## src/rtl/apb3_cmd_initiator.sv

```systemverilog
// apb3_cmd_initiator
// Turns a valid/ready command stream into single APB3 transfers and returns
// one response per command on a valid/ready response stream. A wait-state
// timeout aborts transfers to slaves that never assert PREADY.
//
// Ports:
//   PCLK, PRESETN                 clock, asynchronous active-low reset
//   cmd_valid/cmd_ready           command handshake (accepted only in IDLE)
//   cmd_write/cmd_addr/cmd_wdata  command payload
//   rsp_valid/rsp_ready           response handshake
//   rsp_rdata/rsp_err/rsp_timeout response payload
//   PADDR/PSEL/PENABLE/PWRITE/PWDATA  APB3 requester outputs
//   PRDATA/PREADY/PSLVERR             APB3 completer inputs
module apb3_cmd_initiator #(
  parameter int ADDR_WIDTH     = 32,
  parameter int DATA_WIDTH     = 32,
  parameter int TIMEOUT_CYCLES = 256,
  parameter int TO_WIDTH       = 16
) (
  input  logic                  PCLK,
  input  logic                  PRESETN,
  input  logic                  cmd_valid,
  output logic                  cmd_ready,
  input  logic                  cmd_write,
  input  logic [ADDR_WIDTH-1:0] cmd_addr,
  input  logic [DATA_WIDTH-1:0] cmd_wdata,
  output logic                  rsp_valid,
  input  logic                  rsp_ready,
  output logic [DATA_WIDTH-1:0] rsp_rdata,
  output logic                  rsp_err,
  output logic                  rsp_timeout,
  output logic [ADDR_WIDTH-1:0] PADDR,
  output logic                  PSEL,
  output logic                  PENABLE,
  output logic                  PWRITE,
  output logic [DATA_WIDTH-1:0] PWDATA,
  input  logic [DATA_WIDTH-1:0] PRDATA,
  input  logic                  PREADY,
  input  logic                  PSLVERR
);

  typedef enum logic [1:0] {
    IDLE   = 2'd0,
    SETUP  = 2'd1,
    ACCESS = 2'd2,
    RESP   = 2'd3
  } state_t;

  // Word-aligned APB addresses: the two low byte-address bits are cleared.
  localparam logic [ADDR_WIDTH-1:0] ALIGN_MASK = {{(ADDR_WIDTH-2){1'b1}}, 2'b00};
  localparam logic [TO_WIDTH-1:0]   TO_LIMIT   = TO_WIDTH'(TIMEOUT_CYCLES);
  localparam bit                    TO_EN      = (TIMEOUT_CYCLES != 0);

  state_t              state_r;
  logic [TO_WIDTH-1:0] wait_cnt_r;
  logic [TO_WIDTH-1:0] wait_cnt_inc_s;

  // Value the wait counter takes after one more PREADY-low ACCESS cycle.
  assign wait_cnt_inc_s = wait_cnt_r + {{(TO_WIDTH-1){1'b0}}, 1'b1};

  // Transfer sequencer: state, APB outputs and response registers.
  always_ff @(posedge PCLK or negedge PRESETN) begin
    if (!PRESETN) begin
      state_r     <= IDLE;
      wait_cnt_r  <= {TO_WIDTH{1'b0}};
      cmd_ready   <= 1'b0;
      rsp_valid   <= 1'b0;
      rsp_rdata   <= {DATA_WIDTH{1'b0}};
      rsp_err     <= 1'b0;
      rsp_timeout <= 1'b0;
      PADDR       <= {ADDR_WIDTH{1'b0}};
      PSEL        <= 1'b0;
      PENABLE     <= 1'b0;
      PWRITE      <= 1'b0;
      PWDATA      <= {DATA_WIDTH{1'b0}};
    end else begin
      case (state_r)
        IDLE: begin
          // cmd_ready is registered, so acceptance is gated on its current value.
          if (cmd_valid && cmd_ready) begin
            PADDR     <= cmd_addr & ALIGN_MASK;
            PWDATA    <= cmd_wdata;
            PWRITE    <= cmd_write;
            PSEL      <= 1'b1;
            PENABLE   <= 1'b0;
            cmd_ready <= 1'b0;
            state_r   <= SETUP;
          end else begin
            cmd_ready <= 1'b1;
          end
        end
        SETUP: begin
          PENABLE <= 1'b1;
          state_r <= ACCESS;
        end
        ACCESS: begin
          // PREADY has priority over a timeout landing in the same cycle.
          if (PREADY) begin
            PSEL        <= 1'b0;
            PENABLE     <= 1'b0;
            rsp_valid   <= 1'b1;
            rsp_err     <= PSLVERR;
            rsp_timeout <= 1'b0;
            rsp_rdata   <= (!PWRITE && !PSLVERR) ? PRDATA : {DATA_WIDTH{1'b0}};
            state_r     <= RESP;
          end else if (TO_EN && (wait_cnt_inc_s == TO_LIMIT)) begin
            wait_cnt_r  <= wait_cnt_inc_s;
            PSEL        <= 1'b0;
            PENABLE     <= 1'b0;
            rsp_valid   <= 1'b1;
            rsp_err     <= 1'b1;
            rsp_timeout <= 1'b1;
            rsp_rdata   <= {DATA_WIDTH{1'b0}};
            state_r     <= RESP;
          end else begin
            wait_cnt_r <= wait_cnt_inc_s;
          end
        end
        RESP: begin
          // cmd_ready rises together with the return to IDLE so the next
          // command can be taken in the very first IDLE cycle.
          if (rsp_ready) begin
            rsp_valid  <= 1'b0;
            wait_cnt_r <= {TO_WIDTH{1'b0}};
            cmd_ready  <= 1'b1;
            state_r    <= IDLE;
          end else begin
            rsp_valid <= 1'b1;
          end
        end
        default: begin
          state_r   <= IDLE;
          PSEL      <= 1'b0;
          PENABLE   <= 1'b0;
          rsp_valid <= 1'b0;
          cmd_ready <= 1'b0;
        end
      endcase
    end
  end

endmodule

```

## config.mk

```make
export PLATFORM = ihp-sg13g2
export DESIGN_NAME = apb3_cmd_initiator
export DESIGN_NICKNAME = d
export VERILOG_FILES = /design/src/rtl/apb3_cmd_initiator.sv
export SDC_FILE = /design/constraint.sdc
export NUM_CORES = 1
export LEC_CHECK = 0
export BUFFER_PORTS_ARGS = -buffer_cell sg13g2_buf_2
export CAP_MARGIN = 10
export CORE_MARGIN = 24
export CORE_UTILIZATION = 45
export DETAILED_ROUTE_END_ITERATION = 8
export MAX_ROUTING_LAYER = Metal4
export PLACE_DENSITY = 0.84
export SLEW_MARGIN = 10
export SYNTH_ARGS = -nofsm -noshare
export SYNTH_HDL_FRONTEND = slang
export SYNTH_SLANG_ARGS = --single-unit
```

## constraint.sdc

```tcl
create_clock -name PCLK -period 1.1 [get_ports PCLK]
set_input_delay 0.11 -clock PCLK [delete_from_list [all_inputs] [get_ports PCLK]]
set_output_delay 0.11 -clock PCLK [all_outputs]
set_load 0.02 [all_outputs]
```

==> metrics.yaml, run 1 <==
yosysSeqAreaShare: 0.637
violations: "fanout limit, setup timing"
grt_max_degree: 17
r2r-start: "wait_cnt_r[0]"
hold_viol_final: 0
grt_remaining_overflow: 0
hpwl_um: 18200
relSlewSlack: 0.894
first_pass_iters: 4
post-place-ws_ns: -0.0318
min_path_type: "primary input to flip-flop"
htree_levels: 5
root_buffer: "buf_8"
crit_path_end_kind: "flip-flop"
tap_cells: 0
period_needed_ns: 1.19
portBuffers: 201
num_antenna_cells: 0
fmax_ghz: 0.844
synth_area_leaders: "dfrbpq_1 (64%), mux2_1 (13%), o21ai_1 (4.7%)"
syn_area_per_cell_um2: 21.8
clk_path_buf_depth: 3
cp_max_fo: 8
grt_use_metal4: 0.0166
first_iter_violations: 423
power_frac_seq: 0.443
finalSetupViolations: 31
dieArea_um2: 36300
avgRoutedWirePerCell_um: 34.4
initial_utilization: 0.459
p_switching_mw: 5.65
layout_setup_ws_ns: -0.0853
slew_viol_final: 0
clock_latency_ns: 0.37
r2r_cells: 6
cts_tree: "done"
metal3_usage: 0.137
rows: 37
ys_ff_latch: 119
place.gp.congestion: 0.756
nets: 947
p_int_mw: 15.4
skew_ns: 0.0139
dpl_cell_area_um2: 11500
vias: 5046
syn_inst: 419
p_clk_frac: 0.292
viasPerCell: 5.93
io_pins: 206
outcome: "finished, violations left"
ant_nets: 0
required_ns: 1.33
hp-start: "rsp_ready"
p_sw_frac: 0.268
ys_types: 27
p_leak_nw: 501
r2r_slack_ns: -0.09
die_y_um: 191
finalCritPeriodShare: 1.08
critPathArrivalTime_ns: 1.41
cts_buffers: 49
rsz0062_at_grt: "true"
grt_util_all_layers: 0.146
design_area_um2: 14800
peakVddDrop_v: 0.0161
critPathLaunchType: "flip-flop"
grt_pass1_vias: 5133
die_width_um: 191
drv_fanout: 1
drv_cap: 0
min_to: "state_r[0]"
drive_above_1_share: 0.349
combPwrFrac: 0.265
yosys.area.top_type: "dfrbpq_1"
cts.sinks: 119
synth_area_um2: 9150
synth_top_area_frac: 0.637
grt_pass1_wl_um: 42000
reg2reg_to: "rsp_rdata[27]"
area_growth_pct: 61.6
yosysWarnings: 1
worstHoldPathCells: 3
drt-total-wl_um: 29300
path_clk_slew_ns: 0.03
drcViolationCount: 0
top_usage_layer: "Metal2"
synthFlopType: "dfrbpq_1"
pwr_density_cell_nw_per_um2: 1420
metal2_usage: 0.288
tightest_slew_ns: 0.267
antenna_found_initial: 0
critPathKind: "flip-flop to flip-flop"
core_area_um2: 19900
stage by stage:
step / total power [mW] / TNS, ns / util / cells / hold WS (ns)
3_5_place_dp: 14.3 / -0.281 / 0.575 / 684 / 0.275
6_report: 21.0 / -1.42 / 0.741 / 851 / 0.0219
2_1_floorplan: 11.9 / 0 / - / 420 / 0.182
5_1_grt: 21.7 / -3.30 / 0.741 / 851 / 0.0174
4_1_cts: 20.6 / 0 / 0.735 / 845 / 0.00876
3_3_place_gp: 14.1 / 0 / 0.575 / 684 / 0.271
cells in the mapped netlist, types with 5 or more instances:
master / count
a21oi_1: 11
mux2_1: 67
and4_1: 5
o21ai_1: 47
nor2_1: 10
nand3_1: 12
nand2b_1: 5
nand4_1: 6
nand2_1: 44
inv_1: 44
buf_2: 6
buf_8: 6
a21o_1: 6
dfrbpq_1: 119
critical path: stages, from the launching register on:
cell and delay [ns]:
dfrbpq_2 0.19, and4_2 0.22, nand4_1 0.19, a21oi_2 0.15
buf_8 0.12, buf_8 0.09, o21ai_1 0.09
power by group through the flow:
stage	sequential (mW)	combinational [mW]	clock, mW
6_report	9.32	5.58	6.15
4_1_cts	9.22	5.34	6.06
5_1_grt	9.46	5.90	6.39
2_1_floorplan	10.1	1.76	0
3_5_place_dp	9.23	5.06	0
3_3_place_gp	9.14	4.95	0
sequential cells by signal, summed over array words and instances, names as in the netlist:
signal and count:
PSEL 1, PWRITE 1, PADDR 30, cmd_ready 1, PENABLE 1, wait_cnt_r 16, rsp_timeout 1, state_r 2
rsp_err 1, rsp_rdata 32, rsp_valid 1, PWDATA 32
placed cells by master, fill, tap and decap left out, types with 2 or more instances in the layout:
| master | Yosys | routed |
|---|---|---|
| nor4_1 | 2 | 2 |
| and2_1 | 4 | 4 |
| buf_4 | 3 | 3 |
| a22oi_1 | 2 | 2 |
| dfrbpq_2 | 0 | 4 |
| nand2_1 | 44 | 44 |
| nor4_2 | 4 | 4 |
| and4_1 | 5 | 4 |
| a21oi_1 | 11 | 9 |
| a21oi_2 | 2 | 4 |
| dfrbpq_1 | 119 | 115 |
| buf_8 | 6 | 43 |
| nor2_1 | 10 | 9 |
| nand2b_1 | 5 | 5 |
| mux2_1 | 67 | 67 |
| buf_1 | 4 | 62 |
| inv_1 | 44 | 53 |
| nand3b_1 | 3 | 3 |
| dlygate4sd3_1 | 0 | 98 |
| o21ai_1 | 47 | 47 |
| tielo | 1 | 2 |
| a21o_1 | 6 | 6 |
| nand3_1 | 12 | 12 |
| nor3_1 | 3 | 3 |
| buf_16 | 0 | 16 |
| buf_2 | 6 | 219 |
| nand4_1 | 6 | 6 |
worst max path at each step:
stage	startpoint	end	cells past startpoint
after floorplan	wait_cnt_r[4]	rsp_rdata[0]	5
after global placement	wait_cnt_r[7]	rsp_rdata[8]	6
after detailed placement	wait_cnt_r[0]	rsp_rdata[8]	6
after CTS	wait_cnt_r[8]	wait_cnt_r[15]	5
after global routing	wait_cnt_r[0]	rsp_rdata[30]	6
final	wait_cnt_r[0]	rsp_rdata[27]	6
layer usage:
layer | wire length [µm] | up-vias
Metal4 | 1940 | 0
Metal1 | - | 2381
Metal2 | 16300 | 2450
Metal5 | 0 | -
Metal3 | 11000 | 215
kinds of logic (layout without fill, tap and decap cells):
logic type | after synthesis | count (layout) | share of synthesized area
multiplexers | 67 | 67 | 0.133
buffers and inverters | 63 | 494 | 0.0555
flip-flops | 119 | 119 | 0.637
AO/OA/AOI/OAI | 68 | 68 | 0.0714
other | 1 | 2 | 0.000793
AND/OR/NAND/NOR | 101 | 101 | 0.102
repair_timing:
action	CTS	global route
hold buffers	98	0
setup buffers	5	9
pin swaps	3	15
resized for setup	4	19
setup endpoints to repair	24	70
hold endpoints to repair	99	0
cloned	0	0
layout make-up:
type                            count  area, µm²
Clock buffer                       49       1500
Fill cell                         704       5160
Inverter                           44        240
Tie cell                            2       14.5
Sequential cell                   119       5840
Clock inverter                      9       49.0
Multi-Input combinational cell    236       2820
Timing Repair Buffer              392       4320
Power figures use the tool's default switching activity.
==> run 2: changes to the inputs <==
--- a/config.mk
+++ b/config.mk
@@ -5,7 +5,7 @@
 export SDC_FILE = /design/constraint.sdc
 export NUM_CORES = 1
 export LEC_CHECK = 0
-export BUFFER_PORTS_ARGS = -buffer_cell sg13g2_buf_2
+export BUFFER_PORTS_ARGS = -buffer_cell sg13g2_buf_4
 export CAP_MARGIN = 10
 export CORE_MARGIN = 24
 export CORE_UTILIZATION = 45
==> run 2 against run 1 <==
Compared with the run above:
- the flow still finishes with violations (fanout limit, setup timing)
- routed wire length increased by 26%
- hold slack improved by 0.029 ns
- cell area increased by 7.8%
- fmax decreased by 5.2%
- critical path depth unchanged
- core utilization increased by 5.8 points
- final cell count increased by 0.35%
- largest cell class unchanged
- largest power group unchanged
==> metrics.yaml, run 2 (synthesized netlist as in run 1, its figures left out) <==
tightest_slew_ns: 0.307  # was 0.267 ns
min_path_type: "primary input to asynchronous set/reset pin"  # was primary input to flip-flop
critPathKind: "flip-flop to flip-flop"  # unchanged
hpwl_um: 19100  # was 18,200 µm
hold_viol_final: 0  # unchanged
rows: 37  # unchanged
vias: 5712  # was 5,046
num_antenna_cells: 0  # unchanged
grt_pass1_wl_um: 47200  # was 42,000 µm
wl_metal3_um: 13600  # was 11,000 µm
avgRoutedWirePerCell_um: 43.1  # was 34.4 µm
rsz0062_at_grt: "true"  # unchanged
skew_ns: 0.0214  # was 0.0139 ns
drv_cap: 0  # unchanged
final_common_cell: "buf_4"  # was buf_2
required_ns: 1.34  # was 1.33 ns
path_clk_slew_ns: 0.03  # about the same
antenna_found_initial: 0  # unchanged
die_width_um: 191  # unchanged
cp_max_fo: 7  # was 8
peakVddDrop_v: 0.0299  # was 0.0161 V
first_pass_iters: 5  # was 4
dieArea_um2: 36300  # unchanged
drt-total-wl_um: 36800  # was 29,300 µm
cts_buffers: 49  # unchanged
die_y_um: 191  # unchanged
cts_tree: "done"  # unchanged
layout_setup_ws_ns: -0.150  # was -0.0853 ns
clock_latency_ns: 0.38  # was 0.37 ns
root_buffer: "buf_8"  # unchanged
crit_path_frequent_cell: "buf_8"  # unchanged
drive_above_1_share: 0.367  # was 0.349
htree_levels: 5  # unchanged
top_regs: "PWDATA x32, rsp_rdata x32, PADDR x30"  # unchanged
cts.sinks: 119  # unchanged
crit_chain: "nor4_2, nand4_1, a21oi_2, buf_8, buf_8, o21ai_1"  # was and4_2, nand4_1, a21oi_2, buf_8, buf_8, o21ai_1
initial_utilization: 0.459  # unchanged
utilization: 0.800  # was 0.741
outcome: "finished, violations left"  # unchanged
period_needed_ns: 1.25  # was 1.19 ns
final.fill_count: 546  # was 704
grt_remaining_overflow: 0  # unchanged
dpl.cell_count: 686  # was 684
p_leak_nw: 476  # was 501 nW
grt_pass1_vias: 5383  # was 5,133
final_cells: 854  # was 851
design_area_um2: 15900  # was 14,800 µm²
dpl_cell_area_um2: 12600  # was 11,500 µm²
crit_path_end_kind: "flip-flop"  # unchanged
area_growth_pct: 74.3  # was 61.6%
wl_metal2_um: 18500  # was 16,300 µm
highest-signal-layer: "Metal4"  # unchanged
first_iter_violations: 580  # was 423
core_area_um2: 19900  # unchanged
grt_util_all_layers: 0.167  # was 0.146
slew_viol_final: 0  # unchanged
post-place-ws_ns: -0.0268  # was -0.0318 ns
portBuffers: 201  # unchanged
finalCritPeriodShare: 1.14  # was 1.08
io_pins: 206  # unchanged
r2r_slack_ns: -0.15  # was -0.09 ns
slowest_stage: "nand4_1"  # was and4_2
metal4_length_um: 4740  # was 1940 µm
violations: "fanout limit, setup timing"  # unchanged
grt_max_degree: 17  # unchanged
viasPerCell: 6.69  # was 5.93
total_power_mw: 22.6  # was 21.0 mW
tap_cells: 0  # unchanged
max_stage_delay_ns: 0.25  # was 0.22 ns
fmax_ghz: 0.800  # was 0.844 GHz
clk_path_buf_depth: 3  # unchanged
hold_ws_ns: 0.0512  # was 0.0219 ns
critPathArrivalTime_ns: 1.49  # was 1.41 ns
setup_tns_ns: -3.74  # was -1.42 ns
pwr_density_cell_nw_per_um2: 1420  # about the same
critPathLaunchType: "flip-flop"  # unchanged
layout_common_cells: "buf_4 (209), dfrbpq_1 (109), dlygate4sd3_1 (97)"  # was buf_2 (219), dfrbpq_1 (115), dlygate4sd3_1 (98)
ant_nets: 0  # unchanged
relSlewSlack: 0.877  # was 0.894
drv_fanout: 1  # unchanged
finalSetupViolations: 35  # was 31
nets: 950  # was 947
place.gp.congestion: 0.755  # was 0.756
drcViolationCount: 0  # unchanged
==> run 2: cell count changes in the layout (fill, tap and decap cells not counted), moves of 6 or more <==
cell	delta
dfrbpq_2	+6
dfrbpq_1	-6
buf_2	-200
buf_4	+206
==> run 2: where the power goes <==
group | internal, mW | total, mW | switching, mW
Sequential | 8.54 | 9.53 | 0.994
Combinational | 3.37 | 6.83 | 3.45
Clock | 4.33 | 6.28 | 1.95
Total | 16.2 | 22.6 | 6.39
==> run 2: cell type report <==
type | count | area, µm² | area share
clock buffer | 49 | 1500 | 0.0944
clock inverter | 9 | 49.0 | 0.00307
inverter | 44 | 240 | 0.0150
multi-input combinational | 236 | 2840 | 0.178
sequential | 119 | 5850 | 0.367
tie | 2 | 14.5 | 0.000911
timing repair buffer | 395 | 5450 | 0.342
==> run 2: critical path: cells and delay by family, from the launching register on <==
kind,cells,cell delay [ns]
simple gates,2,0.46
compound gates,2,0.28
buf+inv,2,0.21
flops,1,0.19
==> run 2: per-layer routing <==
metal   global-route usage  vias up
Metal1                   -     2383
Metal2               0.329     2835
Metal3               0.153      494
Metal4              0.0222        0
Metal5                   -        -
==> run 2: what timing repair did <==
action | in CTS | in global routing
hold buffers | 97 | 0
setup endpoints to repair | 30 | 103
setup buffers | 7 | 9
gates cloned | 0 | 0
resized for setup | 5 | 31
endpoints found under the hold margin | 97 | 0
pin swaps | 2 | 14
==> run 2: final timing paths <==
check,from,to,cells past startpoint
min in group PCLK,rsp_ready,state_r[0],3
setup / recovery,wait_cnt_r[13],rsp_rdata[12],6
hold / removal,PRESETN,PADDR[17],2
max in group asynchronous,PRESETN,PADDR[22],4
setup reg to reg,wait_cnt_r[13],rsp_rdata[12],6
hold reg to reg,rsp_rdata[3],rsp_rdata[3],2
